`src/rtl/write_data_decoder.sv`:
```
// FM write-stream decoder: recovers bit cells from combined clock+data pulses, locks on the zeros preamble.
// Latency: write_pulse edge -> bit_valid 4 clocks; no backpressure, one strobe per recovered cell.
module write_data_decoder #(
  parameter int CNT_W      = 8,
  parameter int DATA_MIN   = 8,
  parameter int DATA_MAX   = 20,
  parameter int CELL_MIN   = 21,
  parameter int CELL_MAX   = 34,
  parameter int LOCK_COUNT = 4
) (
  input  logic clock,
  input  logic reset,
  input  logic write_gate,
  input  logic write_pulse,
  output logic bit_valid,
  output logic bit_data,
  output logic locked,
  output logic write_error,
  output logic error_flag
);

  localparam int SC_W = $clog2(LOCK_COUNT + 1);

  localparam logic [CNT_W-1:0] D_MIN   = CNT_W'(DATA_MIN);
  localparam logic [CNT_W-1:0] D_MAX   = CNT_W'(DATA_MAX);
  localparam logic [CNT_W-1:0] C_MIN   = CNT_W'(CELL_MIN);
  localparam logic [CNT_W-1:0] C_MAX   = CNT_W'(CELL_MAX);
  localparam logic [CNT_W-1:0] C_TMO   = CNT_W'(CELL_MAX + 1);
  localparam logic [CNT_W-1:0] CNT_SAT = {CNT_W{1'b1}};
  localparam logic [CNT_W-1:0] CNT_ONE = CNT_W'(1);
  localparam logic [SC_W-1:0]  SC_ONE  = SC_W'(1);
  localparam logic [SC_W-1:0]  SC_LOCK = SC_W'(LOCK_COUNT);

  typedef enum logic [1:0] {
    IDLE,
    HUNT,
    SYNC,
    LOCKED
  } state_t;

  state_t state, state_n;

  logic gate_s1, gate_s;
  logic pulse_s1, pulse_s2, pulse_s3;
  logic pdet;

  logic [CNT_W-1:0] cnt, cnt_n, cnt_inc;
  logic [SC_W-1:0]  sync_cnt, sync_cnt_n, sync_cnt_inc;
  logic             data_seen, data_seen_n;
  logic             bit_valid_n, bit_data_n, write_error_n, error_flag_n;

  logic in_data, in_cell, timeout;

  // Pulse path gets one extra stage so pdet is a clean registered one-cycle strobe.
  always_ff @(posedge clock) begin
    if (reset) begin
      gate_s1  <= 1'b0;
      gate_s   <= 1'b0;
      pulse_s1 <= 1'b0;
      pulse_s2 <= 1'b0;
      pulse_s3 <= 1'b0;
      pdet     <= 1'b0;
    end else begin
      gate_s1  <= write_gate;
      gate_s   <= gate_s1;
      pulse_s1 <= write_pulse;
      pulse_s2 <= pulse_s1;
      pulse_s3 <= pulse_s2;
      pdet     <= pulse_s2 & ~pulse_s3;
    end
  end

  assign in_data      = (cnt >= D_MIN) && (cnt <= D_MAX);
  assign in_cell      = (cnt >= C_MIN) && (cnt <= C_MAX);
  assign timeout      = (cnt == C_TMO);
  assign cnt_inc      = (cnt == CNT_SAT) ? cnt : cnt + CNT_ONE;
  assign sync_cnt_inc = sync_cnt + SC_ONE;

  always_comb begin
    state_n       = state;
    cnt_n         = cnt_inc;
    sync_cnt_n    = sync_cnt;
    data_seen_n   = data_seen;
    bit_valid_n   = 1'b0;
    bit_data_n    = 1'b0;
    write_error_n = 1'b0;
    error_flag_n  = error_flag;

    if (!gate_s) begin
      // Gate drop wins over any coincident pulse and discards the partial cell.
      state_n      = IDLE;
      cnt_n        = '0;
      sync_cnt_n   = '0;
      data_seen_n  = 1'b0;
      error_flag_n = 1'b0;
    end else begin
      case (state)
        IDLE: begin
          state_n = HUNT;
          cnt_n   = '0;
        end
        HUNT: begin
          if (pdet) begin
            cnt_n      = CNT_ONE;
            sync_cnt_n = SC_ONE;
            state_n    = SYNC;
          end
        end
        SYNC: begin
          if (pdet && in_cell) begin
            cnt_n      = CNT_ONE;
            sync_cnt_n = sync_cnt_inc;
            if (sync_cnt_inc == SC_LOCK) state_n = LOCKED;
          end else if (pdet || timeout) begin
            // Off-pitch pulse restarts preamble hunting silently.
            cnt_n      = CNT_ONE;
            sync_cnt_n = SC_ONE;
          end
        end
        LOCKED: begin
          if (pdet && in_data && !data_seen) begin
            data_seen_n = 1'b1;
          end else if (pdet && in_cell) begin
            bit_valid_n = 1'b1;
            bit_data_n  = data_seen;
            data_seen_n = 1'b0;
            cnt_n       = CNT_ONE;
          end else if (pdet || timeout) begin
            write_error_n = 1'b1;
            error_flag_n  = 1'b1;
            data_seen_n   = 1'b0;
            sync_cnt_n    = '0;
            state_n       = HUNT;
          end
        end
        default: state_n = IDLE;
      endcase
    end
  end

  always_ff @(posedge clock) begin
    if (reset) begin
      state       <= IDLE;
      cnt         <= '0;
      sync_cnt    <= '0;
      data_seen   <= 1'b0;
      bit_valid   <= 1'b0;
      bit_data    <= 1'b0;
      locked      <= 1'b0;
      write_error <= 1'b0;
      error_flag  <= 1'b0;
    end else begin
      state       <= state_n;
      cnt         <= cnt_n;
      sync_cnt    <= sync_cnt_n;
      data_seen   <= data_seen_n;
      bit_valid   <= bit_valid_n;
      bit_data    <= bit_data_n;
      locked      <= (state_n == LOCKED);
      write_error <= write_error_n;
      error_flag  <= error_flag_n;
    end
  end

endmodule

```
`config.mk`:
```
export PLATFORM = ihp-sg13g2
export DESIGN_NAME = write_data_decoder
export DESIGN_NICKNAME = d
export VERILOG_FILES = /design/src/rtl/write_data_decoder.sv
export SDC_FILE = /design/constraint.sdc
export NUM_CORES = 1
export LEC_CHECK = 0
export BUFFER_PORTS_ARGS = -buffer_cell sg13g2_buf_4
export CAP_MARGIN = 20
export CORE_MARGIN = 20
export CORE_UTILIZATION = 41
export CTS_CLUSTER_DIAMETER = 30
export DETAILED_ROUTE_END_ITERATION = 16
export PLACE_DENSITY_LB_ADDON = 0.3
export SLEW_MARGIN = 20
export SYNTH_ARGS = -nofsm -noshare
export SYNTH_HDL_FRONTEND = slang
export SYNTH_SLANG_ARGS = --single-unit
export TNS_END_PERCENT = 50
```
`constraint.sdc`:
```
create_clock -name clock -period 1.95 [get_ports clock]
set_clock_uncertainty 0.2 [all_clocks]
set_input_delay 0.195 -clock clock [delete_from_list [all_inputs] [get_ports clock]]
set_output_delay 0.195 -clock clock [all_outputs]
set_load 0.01 [all_outputs]
```
Word level (Yosys, flattened, before mapping)
Index checks and enable logic that the tools add are counted. W data, S select, Z words.

Flip-flop bits (word level): 25. Logic and storage cells: 83.

$add $sub $neg: 2. Order comparisons: 4. Equal/unequal tests: 12. Multiplexer cells: 27. Bitwise gates (word level): 6. Reductions and logical operators: 17.

Operator list (count): $mux W8 (6); $pmux W8 S4 (1); $mux W3 (6); $mux W2 (7); $reduce_or A5 Y1 (2); $pmux W3 S3 (1); $add A8 B1 Y8 const B (1); $eq A8 B6 Y1 const B (1); $eq A8 B8 Y1 const B (1); $ge A8 B4 Y1 const B (1); $ge A8 B5 Y1 const B (1); $le A8 B5 Y1 const B (1); $le A8 B6 Y1 const B (1); $ne A2 B2 Y1 const B (4); $pmux W2 S4 (1); $eq A2 B2 Y1 const B (3); $reduce_and A6 Y1 (1); $reduce_bool A3 Y1 (2); $logic_and A1 B1 Y1 (5); $mux W1 (5); $not A1 Y1 (5); $reduce_and A4 Y1 (1); $reduce_or A4 Y1 (1); $add A3 B1 Y3 const B (1); 9 further kinds (9).

Depth between registers and ports, before layout
Gate-level depths: netlist (run 1).

Word-level depth: 8. Mapped depth: 6.

Least setup slack after synthesis (run 1)
OpenSTA, ideal clock, no wires.

Path kind: register to register. Start: reg cnt[4]. End: reg cnt[3]. Library setup time: 127 ps. Arrival: 1027 ps. Path slack: 596 ps. Stages on the path, launching flop included: 6. Path buffers: 0. Clock period less this slack: 1354 ps. Path through: dfrbpq_1 -> or4_1 -> or3_1 -> a21o_2 -> a221oi_1 -> nor2_1.

Longest elaborated chain between the ends: 6.

Ends and longest elaborated chain: start: declaration (RTL line 47) `logic [CNT_W-1:0] cnt, cnt_n, cnt_inc;`; start signal: assignment (RTL line 154) `cnt <= cnt_n;`; $ge A8 B5 Y1 (tied with other cells) (RTL line 74) `assign in_cell = (cnt >= C_MIN) && (cnt <= C_MAX);`; $logic_and A1 B1 Y1 (on tied branches) (RTL line 74, 73); $logic_and A1 B1 Y1 (on tied branches) (RTL line 110, 123, 121); $mux W8 or $logic_and A1 B1 Y1 (tied branches) (RTL line 123, 121); $mux W8 (RTL line 121) `if (pdet && in_data && !data_seen) begin`; $pmux W8 S4 * (RTL line 97) `case (state)`.

Every way passes the cells marked *; elsewhere a longest branch is shown, timed or not. A chain may end at the register's enable or synchronous reset.

Worst setup path in the final report (run 1)
Start: reg cnt[4]. End: reg cnt[4].

Same word-level chain as after synthesis.

==> results of run 1 <==
## power by group through the flow
stage / sequential, mW / clock, mW / combinational [mW]
final: 0.698 / 0.212 / 0.0268
after global placement: 0.707 / 0 / 0.0197
after global routing: 0.697 / 0.240 / 0.0301
after CTS: 0.697 / 0.222 / 0.0261
after detailed placement: 0.707 / 0 / 0.0201
after floorplan: 0.707 / 0 / 0.0141
## worst max-delay path, stage by stage, from the launching register on
cell             delay, ns
sg13g2_dfrbpq_1       0.23
sg13g2_or4_1          0.27
sg13g2_or3_1          0.20
sg13g2_a21o_2         0.19
sg13g2_a221oi_1       0.25
sg13g2_nor2_1         0.08
## repair_timing
action                    4_1_cts  5_1_grt
setup buffers                   0        0
resized for setup               0        0
hold buffers                    5        0
hold endpoints to repair        5        0
## kinds of logic (layout without fill, tap and decap cells)
logic type	after synthesis	after routing
compound gates	32	32
mux	1	1
simple gates	83	83
flops	25	25
other cells	1	25
xor+xnor	2	2
buf+inv	10	31
## worst paths after layout
path | slack [ns] | cells past startpoint | to | from
worst max-delay path | 0.41 | 5 | cnt[4] | cnt[4]
worst min-delay path | 0.03 | 1 | pdet | pulse_s3
worst max register to register | 0.41 | 5 | cnt[4] | cnt[4]
worst min register to register | 0.03 | 1 | pdet | pulse_s3
## area by class of cell
type	count	area, um2	area share [%]
timing repair buffer	16	220	7.59
clock inverter	3	16.3	0.564
clock buffer	5	72.6	2.51
tie	25	181	6.27
sequential	25	1220	42.3
multi-input combinational	118	1140	39.4
inverter	7	38.1	1.32
## cell usage in the layout, fill, tap and decap left out, types with 2 or more instances in the layout
cell type             count
sg13g2_a21oi_1           11
sg13g2_a221oi_1           4
sg13g2_and2_1            10
sg13g2_buf_1              3
sg13g2_buf_4             13
sg13g2_dfrbpq_1          25
sg13g2_dlygate4sd3_1      5
sg13g2_inv_1             10
sg13g2_nand2_1            9
sg13g2_nand2b_1           3
sg13g2_nand3_1            6
sg13g2_nand3b_1           2
sg13g2_nand4_1            4
sg13g2_nor2_1            18
sg13g2_nor2b_1            9
sg13g2_nor3_1             9
sg13g2_nor3_2             2
sg13g2_nor4_1             2
sg13g2_o21ai_1           14
sg13g2_or2_1              2
sg13g2_or4_1              2
sg13g2_tiehi             25
## Yosys cell counts
library cell,instances,area (um2)
sg13g2_dfrbpq_1,25,1220
sg13g2_nor2_1,18,131
sg13g2_o21ai_1,14,127
sg13g2_a21oi_1,11,99.8
sg13g2_and2_1,10,90.7
sg13g2_nand2_1,9,65.3
sg13g2_nor2b_1,9,81.6
sg13g2_nor3_1,9,81.6
sg13g2_inv_1,7,38.1
sg13g2_nand3_1,6,54.4
sg13g2_a221oi_1,4,58.1
sg13g2_nand4_1,4,43.5
sg13g2_buf_1,3,21.8
sg13g2_nand2b_1,3,27.2
sg13g2_nand3b_1,2,25.4
sg13g2_nor3_2,2,32.7
sg13g2_nor4_1,2,21.8
sg13g2_or2_1,2,18.1
sg13g2_or4_1,2,29.0
sg13g2_a21o_1,1,12.7
sg13g2_a21o_2,1,14.5
sg13g2_a22oi_1,1,10.8
sg13g2_and3_1,1,12.7
sg13g2_and4_2,1,16.3
sg13g2_mux2_2,1,20.0
sg13g2_or2_2,1,10.9
sg13g2_or3_1,1,12.7
sg13g2_or3_2,1,14.5
sg13g2_tiehi,1,7.26
sg13g2_xnor2_1,1,14.5
sg13g2_xor2_1,1,14.5
## routing by layer
layer / track usage (%) / routed length [um] / up-vias / part of all wire [%]
Metal4: 0.0344 / 281 / 0 / 7.7
Metal2: 10.9 / 1900 / 484 / 52
Metal3: 5.92 / 1490 / 65 / 41
Metal1: - / - / 626 / -
Metal5: 0 / 0 / - / 0
## sequential cells by signal, summed over array words and instances (netlist names)
| register | count |
|---|---|
| cnt | 8 |
| sync_cnt | 3 |
| error_flag | 1 |
| pulse_s1 | 1 |
| pulse_s3 | 1 |
| write_error | 1 |
| pulse_s2 | 1 |
| state | 2 |
| bit_data | 1 |
| data_seen | 1 |
| gate_s | 1 |
| pdet | 1 |
| bit_valid | 1 |
| gate_s1 | 1 |
| locked | 1 |
## through the flow
stage / utilization (%) / power [mW] / cells / instance area (um2) / hold slack [ns]
final: 52.5 / 0.937 / 199 / 2890 / 0.0346
after global routing: 52.5 / 0.966 / 199 / 2890 / 0.0534
after CTS: 52.5 / 0.946 / 199 / 2890 / 0.0415
after detailed placement: 49.4 / 0.728 / 186 / 2720 / 0.0278
after global placement: 49.4 / 0.727 / 186 / 2720 / 0.0192
after floorplan: - / 0.721 / 178 / 2610 / 0.0144
==> impl_metrics.prom, run 1 <==
# TYPE chip_impl_metric gauge
chip_impl_info{name="run_status",value="finished, final reports clean"} 1
chip_impl_info{name="worstSetupEndpointType",value="flop"} 1
chip_impl_info{name="hold_removal_path_class",value="flop to flop"} 1
chip_impl_metric{name="p_comb_share",unit="%"} 2.9
chip_impl_metric{name="total_routed_wirelength",unit="um"} 3670
chip_impl_metric{name="power.switching_fraction",unit="%"} 13.6
chip_impl_metric{name="data_required_time_of_the_critical_path",unit="ns"} 1.83
chip_impl_metric{name="power_switching",unit="mW"} 0.127
chip_impl_metric{name="synth.cell_area",unit="um2"} 2430
chip_impl_metric{name="io_pins",unit=""} 9
chip_impl_metric{name="row_count",unit=""} 19
chip_impl_metric{name="cts_max_path_buffers",unit=""} 2
chip_impl_metric{name="post_synthesis_average_cell_area",unit="um2"} 15.8
chip_impl_metric{name="synth-simple-area-share",unit="%"} 31.6
chip_impl_metric{name="power-per-cell-area",unit="nW/um2"} 324
chip_impl_info{name="cts-root-buf",value="sg13g2_buf_4"} 1
chip_impl_metric{name="number_of_global_route_vias_before_repair",unit=""} 1126
chip_impl_metric{name="post-route-worst-setup-slack",unit="ns"} 0.412
chip_impl_metric{name="synthDistinctLibCells",unit=""} 31
chip_impl_metric{name="syn_inst_count",unit=""} 154
chip_impl_metric{name="share_seq_of_total_power",unit="%"} 74.5
chip_impl_metric{name="synthToLayoutAreaGrowth",unit="%"} 18.9
chip_impl_metric{name="synth_compound_area_share",unit="%"} 13.3
chip_impl_info{name="synth_comb_area_leader",value="simple AND/OR/NAND/NOR gates"} 1
chip_impl_metric{name="max_capacitance_violation_total",unit=""} 0
chip_impl_metric{name="detailedRoute.firstIterationViolations",unit=""} 156
chip_impl_metric{name="initial_cell_density_of_the_core",unit="%"} 44.1
chip_impl_info{name="path_class",value="flop to flop"} 1
chip_impl_metric{name="synth-seq-area-share",unit="%"} 50.3
chip_impl_info{name="grt_setup_unrepaired",value="false"} 1
chip_impl_metric{name="clk_transition_reported_paths",unit="ns"} 0.05
chip_impl_metric{name="share_of_layout_cells_above_drive_strength_1",unit="%"} 10.1
chip_impl_metric{name="finish.net_count",unit=""} 202
chip_impl_metric{name="synth-seq-cells",unit=""} 25
chip_impl_metric{name="achievable-frequency",unit="MHz"} 650
chip_impl_metric{name="drc",unit=""} 0
chip_impl_metric{name="ctsHtreeMaxLevel",unit=""} 2
chip_impl_metric{name="leakage",unit="nW"} 178
chip_impl_metric{name="wl_per_cell",unit="um"} 18.4
chip_impl_metric{name="post_drt_via_cell_ratio",unit=""} 5.90
chip_impl_metric{name="chipWidth",unit="um"} 117
chip_impl_metric{name="power.internal",unit="mW"} 0.809
chip_impl_metric{name="finalHoldViolations",unit=""} 0
chip_impl_metric{name="slew_of_the_pin_with_the_lowest_slew_margin",unit="ns"} 0.289
chip_impl_metric{name="num_vias",unit=""} 1175
chip_impl_info{name="tritoncts",value="done"} 1
chip_impl_metric{name="ant_nets",unit=""} 0
chip_impl_metric{name="antenna_violations_before_repair",unit=""} 0
chip_impl_metric{name="hpwl",unit="um"} 2810
chip_impl_metric{name="cts_inserted_buffers",unit=""} 5
chip_impl_metric{name="first_pass_iters",unit=""} 4
chip_impl_metric{name="worst-endpoint-arrival",unit="ns"} 1.42
chip_impl_metric{name="crit_path_max_fanout",unit=""} 6
chip_impl_metric{name="core_region_area",unit="um2"} 5520
chip_impl_metric{name="globalRoute.totalOverflow",unit=""} 0
chip_impl_metric{name="die_footprint",unit="um2"} 13700
chip_impl_metric{name="taps",unit=""} 0
chip_impl_metric{name="tns",unit="ns"} 0
chip_impl_metric{name="fanout_violations",unit=""} 0
chip_impl_metric{name="diodes",unit=""} 0
chip_impl_metric{name="first_pass_grt_wire_length",unit="um"} 6420
chip_impl_metric{name="vdd.ir_drop.worst",unit="V"} 0.00163
chip_impl_metric{name="portion_of_netlist_area_occupied_by_mux_cells",unit="%"} 0.820
chip_impl_metric{name="place_ws",unit="ns"} 0.444
chip_impl_metric{name="slew_viol_final",unit=""} 0
chip_impl_metric{name="tritoncts_num_sinks",unit=""} 25
chip_impl_metric{name="die_height",unit="um"} 117
chip_impl_info{name="startpoint_type",value="flop"} 1
chip_impl_metric{name="timing.final.crit_share",unit="%"} 78.9
chip_impl_metric{name="yosys_warnings",unit=""} 1
chip_impl_metric{name="portBuffers",unit=""} 8
chip_impl_metric{name="grt.total_usage",unit="%"} 4.06
chip_impl_metric{name="number_of_fillers_in_the_final_layout",unit=""} 303
chip_impl_metric{name="worstSkewPairLatency",unit="ns"} 0.20
chip_impl_metric{name="setup_viol",unit=""} 0
chip_impl_metric{name="place.gp.congestion",unit=""} 0.477
chip_impl_metric{name="power_frac_clock",unit="%"} 22.7
chip_impl_metric{name="grt_start_max_net_pins",unit=""} 9
chip_impl_metric{name="min_period",unit="ns"} 1.54
chip_impl_metric{name="synth_xor_area_share",unit="%"} 1.19
chip_impl_metric{name="max-slew-margin-rel",unit="%"} 88.5
Power figures use the tool's default switching activity.
==> run 2: changes to the inputs <==
ABC_AREA = 1   (was unset)
clock period = 1.6 ns   (was 1.95 ns; I/O delays follow)
==> run 2 against run 1 <==
Worst setup slack got worse by 0.19 ns; first-iteration DRC count decreased by 53%; clock power increased by 25%; largest power group unchanged; largest cell class unchanged.
==> impl_metrics.prom, run 2 <==
# TYPE chip_impl_metric gauge
chip_impl_metric{name="placedInstanceArea",unit="um2"} 2670
chip_impl_metric{name="detailedRoute.firstIterationViolations",unit=""} 74
chip_impl_metric{name="area.sequential",unit="um2"} 1220
chip_impl_metric{name="worst-endpoint-arrival",unit="ns"} 1.25
chip_impl_info{name="crit-reg2reg-launch",value="cnt[5]"} 1
chip_impl_metric{name="pnr_total_power",unit="mW"} 1.14
chip_impl_metric{name="first_pass_grt_wire_length",unit="um"} 5950
chip_impl_metric{name="hpwl",unit="um"} 2630
chip_impl_metric{name="finalInstanceArea",unit="um2"} 2840
chip_impl_metric{name="min_period",unit="ns"} 1.38
chip_impl_metric{name="timing.final.crit_share",unit="%"} 86.0
chip_impl_info{name="grt_setup_unrepaired",value="false"} 1
chip_impl_metric{name="place.gp.congestion",unit=""} 0.485
chip_impl_metric{name="number_of_fillers_in_the_final_layout",unit=""} 332
chip_impl_metric{name="total_routed_wirelength",unit="um"} 3380
chip_impl_metric{name="achievable-frequency",unit="MHz"} 726
chip_impl_info{name="hold_removal_path_class",value="flop to flop"} 1
chip_impl_metric{name="synthDistinctLibCells",unit=""} 25
chip_impl_metric{name="share_of_layout_cells_above_drive_strength_1",unit="%"} 17.4
chip_impl_info{name="layout_top_registers",value="cnt (8), sync_cnt (3), state (2)"} 1
chip_impl_metric{name="slew_viol_final",unit=""} 0
chip_impl_info{name="min-delay-start",value="pulse_s3"} 1
chip_impl_metric{name="synth-seq-cells",unit=""} 25
chip_impl_metric{name="ctsHtreeMaxLevel",unit=""} 2
chip_impl_metric{name="largest_register_ffs",unit=""} 8
chip_impl_metric{name="tns",unit="ns"} 0
chip_impl_info{name="most_common_library_cells_after_synthesis",value="25 x sg13g2_dfrbpq_1, 25 x sg13g2_nand2_1, 22 x sg13g2_nor2_1, 18 x sg13g2_inv_1, 12 x sg13g2_a21oi_1"} 1
chip_impl_metric{name="fin_cells",unit=""} 207
chip_impl_metric{name="ctsResizeCount",unit=""} 0
chip_impl_info{name="run_status",value="finished, final reports clean"} 1
chip_impl_info{name="layout.cells.most_common_list",value="25 x sg13g2_nand2_1, 25 x sg13g2_dfrbpq_1, 25 x sg13g2_tiehi, 22 x sg13g2_nor2_1, 21 x sg13g2_inv_1"} 1
chip_impl_metric{name="num_vias",unit=""} 1075
chip_impl_info{name="tritoncts",value="done"} 1
chip_impl_metric{name="utilization",unit="%"} 52.2
chip_impl_metric{name="power-per-cell-area",unit="nW/um2"} 402
chip_impl_metric{name="post_synthesis_average_cell_area",unit="um2"} 14.7
chip_impl_metric{name="die_height",unit="um"} 116
chip_impl_metric{name="cts_post_setup_buffers_inserted",unit=""} 0
chip_impl_metric{name="portBuffers",unit=""} 8
chip_impl_metric{name="synthDominantCellAreaShare",unit="%"} 51.6
chip_impl_metric{name="tritoncts_num_sinks",unit=""} 25
chip_impl_metric{name="leakage",unit="nW"} 171
chip_impl_metric{name="post-route-worst-setup-slack",unit="ns"} 0.223
chip_impl_metric{name="post_drt_via_cell_ratio",unit=""} 5.19
chip_impl_metric{name="data_required_time_of_the_critical_path",unit="ns"} 1.47
chip_impl_metric{name="setup_viol",unit=""} 0
chip_impl_metric{name="max_capacitance_violation_total",unit=""} 0
chip_impl_metric{name="synth.cell_area",unit="um2"} 2370
chip_impl_metric{name="crit_path_max_fanout",unit=""} 7
chip_impl_metric{name="number_of_global_route_vias_before_repair",unit=""} 1083
chip_impl_metric{name="taps",unit=""} 0
chip_impl_info{name="post-synth-top-area-cell",value="sg13g2_dfrbpq_1"} 1
chip_impl_metric{name="finalHoldViolations",unit=""} 0
chip_impl_info{name="worstSetupEndpointType",value="flop"} 1
chip_impl_metric{name="numPlacedInstances",unit=""} 194
chip_impl_info{name="startpoint_type",value="primary input"} 1
chip_impl_info{name="cts-root-buf",value="sg13g2_buf_4"} 1
chip_impl_metric{name="yosys_warnings",unit=""} 1
chip_impl_metric{name="chipWidth",unit="um"} 116
chip_impl_metric{name="cts_max_path_buffers",unit=""} 2
chip_impl_metric{name="synth-seq-area-share",unit="%"} 51.6
chip_impl_info{name="path_class",value="primary input to flop"} 1
chip_impl_metric{name="fanout_violations",unit=""} 0
chip_impl_metric{name="vdd.ir_drop.worst",unit="V"} 0.00448
chip_impl_metric{name="drc",unit=""} 0
chip_impl_metric{name="first_pass_iters",unit=""} 4
chip_impl_metric{name="synthToLayoutAreaGrowth",unit="%"} 19.7
chip_impl_metric{name="syn_inst_count",unit=""} 161
chip_impl_metric{name="worstSkewPairLatency",unit="ns"} 0.20
chip_impl_metric{name="place_ws",unit="ns"} 0.301
chip_impl_metric{name="io_pins",unit=""} 9
chip_impl_metric{name="globalRoute.totalOverflow",unit=""} 0
chip_impl_metric{name="row_count",unit=""} 19
chip_impl_metric{name="grt.total_usage",unit="%"} 3.84
chip_impl_metric{name="initial_cell_density_of_the_core",unit="%"} 43.6
chip_impl_metric{name="cts_inserted_buffers",unit=""} 5
chip_impl_metric{name="diodes",unit=""} 0
chip_impl_info{name="synth.area.top_cells",value="sg13g2_dfrbpq_1 52%, sg13g2_nand2_1 7.6%, sg13g2_nor2_1 6.7%, sg13g2_a21oi_1 4.6%, sg13g2_nor2b_1 4.2%"} 1
chip_impl_metric{name="area_used_by_multi_input_combinational_logic",unit="um2"} 992
chip_impl_metric{name="hold_slack",unit="ns"} 0.0445
chip_impl_metric{name="grt_start_max_net_pins",unit=""} 8
chip_impl_metric{name="clk_transition_reported_paths",unit="ns"} 0.05
chip_impl_info{name="synth_ff_type",value="sg13g2_dfrbpq_1"} 1
chip_impl_metric{name="finish.net_count",unit=""} 210
chip_impl_metric{name="hold_buffers",unit=""} 5
chip_impl_metric{name="die_footprint",unit="um2"} 13500
chip_impl_metric{name="antenna_violations_before_repair",unit=""} 0
chip_impl_metric{name="wl_per_cell",unit="um"} 16.3
chip_impl_metric{name="ant_nets",unit=""} 0
chip_impl_metric{name="core_region_area",unit="um2"} 5450
chip_impl_metric{name="max-slew-margin-rel",unit="%"} 93.3
chip_impl_metric{name="slew_of_the_pin_with_the_lowest_slew_margin",unit="ns"} 0.168
chip_impl_info{name="crit_path_start",value="reset"} 1
chip_impl_info{name="register_with_the_most_flip_flops",value="cnt"} 1
run 2: cell count changes in the layout (fill, tap and decap cells not counted), moves of 6 or more:
cell            before  now
sg13g2_nand2_1       9   25
sg13g2_inv_1        10   21
sg13g2_and2_1       10    1
sg13g2_o21ai_1      14    7
sg13g2_nand2_2       0    6
sg13g2_nor2_2        0    6
run 2: path summary, 6_finish.rpt:
check             endpoint  slack (ns)  depth (start not counted)
hold / removal        pdet        0.04                          1
setup / recovery    cnt[4]        0.22                          8
setup reg to reg    cnt[4]        0.26                          8
hold reg to reg       pdet        0.04                          1
run 2: power by group:
group	switching (mW)	internal, mW	total (mW)
clock	0.142	0.121	0.264
combinational	0.0143	0.0146	0.0289
sequential	0.00142	0.848	0.850
run 2: critical path: stages:
cell	delay, ns
sg13g2_dlygate4sd3_1	0.36
sg13g2_buf_4	0.09
sg13g2_nor2b_1	0.12
sg13g2_inv_2	0.08
sg13g2_a21oi_1	0.13
sg13g2_inv_1	0.08
sg13g2_a21o_2	0.16
sg13g2_nor2b_1	0.06
run 2: kinds of logic (layout without fill, tap and decap cells):
kind of cell / Yosys count / after routing / synth area share, %
compound gates: 23 / 23 / 9.48
xor+xnor: 1 / 1 / 0.612
buf+inv: 24 / 46 / 6.27
flops: 25 / 25 / 51.6
other cells: 1 / 25 / 0.306
simple gates: 87 / 87 / 31.7
run 2: final cells by class:
cell class                      instances  share of cell area (%)
Timing Repair Buffer                   14                    7.22
Clock inverter                          3                   0.575
Sequential cell                        25                    43.1
Inverter                               24                    5.24
Tie cell                               25                    6.39
Multi-Input combinational cell        111                    34.9
Clock buffer                            5                    2.55
run 2: layer usage:
| layer | GRT usage (%) | wire, um |
|---|---|---|
| Metal2 | 9.81 | 1840 |
| Metal3 | 6.02 | 1440 |
| Metal4 | 0 | 94 |
| Metal5 | 0 | 0 |
==> run 3: changes to the inputs <==
CELL_PAD_IN_SITES_DETAIL_PLACEMENT = 0   (was unset)
CELL_PAD_IN_SITES_GLOBAL_PLACEMENT = 1   (was unset)
CORE_MARGIN = 24   (was 20)
clock period = 1.4 ns   (was 1.6 ns; I/O delays follow)
==> run 3 against run 2 <==
Critical path depth is the same; global-route usage decreased by 0.44 points; cell area rose by 1.4%; count of clock-buffer cells in the layout stayed put; hold slack got worse by 0.0095 ns; utilization increased by 0.73 points; critical endpoint is now locked; largest power group unchanged.
==> impl_metrics.prom, run 3 (synthesis results as in run 2) <==
# TYPE chip_impl_metric gauge
chip_impl_metric{name="share_of_layout_cells_above_drive_strength_1",unit="%"} 21.1
chip_impl_metric{name="clk_transition_reported_paths",unit="ns"} 0.05
chip_impl_metric{name="max-slew-margin-rel",unit="%"} 90.7
chip_impl_info{name="path_class",value="flop to flop"} 1
chip_impl_info{name="final_common_cell",value="sg13g2_tiehi"} 1
chip_impl_metric{name="finalHoldViolations",unit=""} 0
chip_impl_info{name="layout.cells.most_common_list",value="25 x sg13g2_tiehi, 24 x sg13g2_nand2_1, 22 x sg13g2_nor2_1, 22 x sg13g2_dfrbpq_1, 20 x sg13g2_inv_1"} 1
chip_impl_metric{name="vdd.ir_drop.worst",unit="V"} 0.00431
chip_impl_info{name="min-delay-start",value="pulse_s3"} 1
chip_impl_metric{name="place_ws",unit="ns"} 0.0812
chip_impl_metric{name="post_drt_via_cell_ratio",unit=""} 5.20
chip_impl_metric{name="chipWidth",unit="um"} 124
chip_impl_metric{name="ant_nets",unit=""} 0
chip_impl_metric{name="total_routed_wirelength",unit="um"} 3640
chip_impl_metric{name="data_required_time_of_the_critical_path",unit="ns"} 1.26
chip_impl_metric{name="fanout_violations",unit=""} 0
chip_impl_metric{name="largest_register_ffs",unit=""} 8
chip_impl_metric{name="drc",unit=""} 0
chip_impl_metric{name="min_period",unit="ns"} 1.31
chip_impl_info{name="tritoncts",value="done"} 1
chip_impl_metric{name="hpwl",unit="um"} 2770
chip_impl_metric{name="ctsHtreeMaxLevel",unit=""} 2
chip_impl_metric{name="synthToLayoutAreaGrowth",unit="%"} 21.4
chip_impl_metric{name="die_height",unit="um"} 124
chip_impl_metric{name="io_pins",unit=""} 9
chip_impl_metric{name="pnr_total_power",unit="mW"} 1.30
chip_impl_info{name="crit-reg2reg-launch",value="cnt[6]"} 1
chip_impl_metric{name="timing.final.crit_share",unit="%"} 93.7
chip_impl_metric{name="worstRegToRegCells",unit=""} 8
chip_impl_metric{name="taps",unit=""} 0
chip_impl_metric{name="cts_inserted_buffers",unit=""} 5
chip_impl_metric{name="initial_cell_density_of_the_core",unit="%"} 43.6
chip_impl_metric{name="detailedRoute.firstIterationViolations",unit=""} 52
chip_impl_metric{name="portBuffers",unit=""} 8
chip_impl_metric{name="grt_start_max_net_pins",unit=""} 8
chip_impl_info{name="cts-root-buf",value="sg13g2_buf_4"} 1
chip_impl_metric{name="leakage",unit="nW"} 173
chip_impl_metric{name="globalRoute.totalOverflow",unit=""} 0
chip_impl_metric{name="grt.total_usage",unit="%"} 3.40
chip_impl_metric{name="hold_path_depth",unit=""} 1
chip_impl_metric{name="row_count",unit=""} 19
chip_impl_metric{name="worstSkewPairLatency",unit="ns"} 0.19
chip_impl_info{name="reg2reg_to",value="locked"} 1
chip_impl_info{name="hold_path_end",value="pdet"} 1
chip_impl_metric{name="diodes",unit=""} 0
chip_impl_metric{name="slew_viol_final",unit=""} 0
chip_impl_metric{name="first_pass_iters",unit=""} 4
chip_impl_info{name="run_status",value="finished, final reports clean"} 1
chip_impl_metric{name="wl_per_cell",unit="um"} 17.4
chip_impl_metric{name="slew_of_the_pin_with_the_lowest_slew_margin",unit="ns"} 0.234
chip_impl_info{name="worstSetupEndpointType",value="flop"} 1
chip_impl_info{name="startpoint_type",value="flop"} 1
chip_impl_metric{name="worst-endpoint-arrival",unit="ns"} 1.17
chip_impl_metric{name="tritoncts_num_sinks",unit=""} 25
chip_impl_metric{name="place.gp.congestion",unit=""} 0.470
chip_impl_metric{name="post-route-worst-setup-slack",unit="ns"} 0.0887
chip_impl_metric{name="area.sequential",unit="um2"} 1230
chip_impl_metric{name="setup_viol",unit=""} 0
chip_impl_metric{name="max_capacitance_violation_total",unit=""} 0
chip_impl_metric{name="antenna_violations_before_repair",unit=""} 0
chip_impl_info{name="register_with_the_most_flip_flops",value="cnt"} 1
chip_impl_metric{name="core_region_area",unit="um2"} 5450
chip_impl_metric{name="finish.net_count",unit=""} 212
chip_impl_metric{name="achievable-frequency",unit="MHz"} 763
chip_impl_metric{name="number_of_fillers_in_the_final_layout",unit=""} 314
chip_impl_metric{name="first_pass_grt_wire_length",unit="um"} 5980
chip_impl_info{name="layout_top_registers",value="cnt (8), sync_cnt (3), state (2)"} 1
chip_impl_metric{name="num_vias",unit=""} 1086
chip_impl_metric{name="die_footprint",unit="um2"} 15400
chip_impl_metric{name="number_of_global_route_vias_before_repair",unit=""} 1099
chip_impl_metric{name="crit_path_max_fanout",unit=""} 6
chip_impl_metric{name="power-per-cell-area",unit="nW/um2"} 450
chip_impl_metric{name="r2r_setup_slack",unit="ns"} 0.09
chip_impl_metric{name="area_used_by_multi_input_combinational_logic",unit="um2"} 1010
chip_impl_metric{name="cts_max_path_buffers",unit=""} 2
chip_impl_info{name="hold_removal_path_class",value="flop to flop"} 1
==> run 3: repair_timing <==
| action | in CTS | in global routing |
|---|---|---|
| endpoints found under the setup margin | 0 | 14 |
| setup buffers | 0 | 0 |
| endpoints found under the hold margin | 6 | 0 |
| hold buffers | 5 | 0 |
| gates resized for setup | 0 | 8 |
==> run 3: worst max path at each step <==
stage | start | end | depth (start not counted)
final | cnt[6] | locked | 8
after floorplan | cnt[5] | sync_cnt[0] | 11
after CTS | reset | cnt[4] | 8
after detailed placement | cnt[5] | cnt[4] | 8
after global routing | cnt[6] | sync_cnt[2] | 9
after global placement | cnt[5] | cnt[4] | 8
==> run 3: metrics by stage <==
| step | hold WS [ns] | std cells | TNS [ns] | area, um2 | util, % |
|---|---|---|---|---|---|
| finish | 0.0350 | 209 | 0 | 2880 | 52.9 |
| global route | 0.0430 | 209 | -0.0221 | 2880 | 52.9 |
| CTS | 0.0339 | 209 | 0 | 2860 | 52.4 |
| detailed placement | 0.0264 | 196 | 0 | 2690 | 49.3 |
| global placement | 0.0266 | 196 | 0 | 2690 | 49.3 |
| floorplan | -0.00722 | 185 | 0 | 2550 | - |
==> run 3: final cells by class <==
class,count,area share [%]
multi-input cells,111,35.1
clock buffers,5,2.52
clock inverters,3,0.567
flip-flops and latches,25,42.7
repair buffers,16,7.62
inverters,24,5.23
tie cells,25,6.30
==> run 3: worst max-delay path, stage by stage, from the launching register on <==
cell             delay [ns]
sg13g2_dfrbpq_1        0.23
sg13g2_nor3_1          0.23
sg13g2_nand2_1         0.11
sg13g2_nor2b_2         0.08
sg13g2_nor2_1          0.05
sg13g2_nand2_1         0.04
sg13g2_nand2_2         0.06
sg13g2_and2_1          0.09
sg13g2_nor3_1          0.08
==> run 3: report_power, final <==
group	switching, mW	internal (mW)	total [mW]
logic	0.0170	0.0167	0.0337
registers	0.00158	0.971	0.972
clock network	0.152	0.138	0.290
==> run 3: per-layer routing <==
metal   routed length [um]  GRT usage, %  vias up
Metal1                   -             -      593
Metal2                1850          8.02      457
Metal3                1610          5.81       32
Metal4                 161             0        4
Metal5                  23             0        -
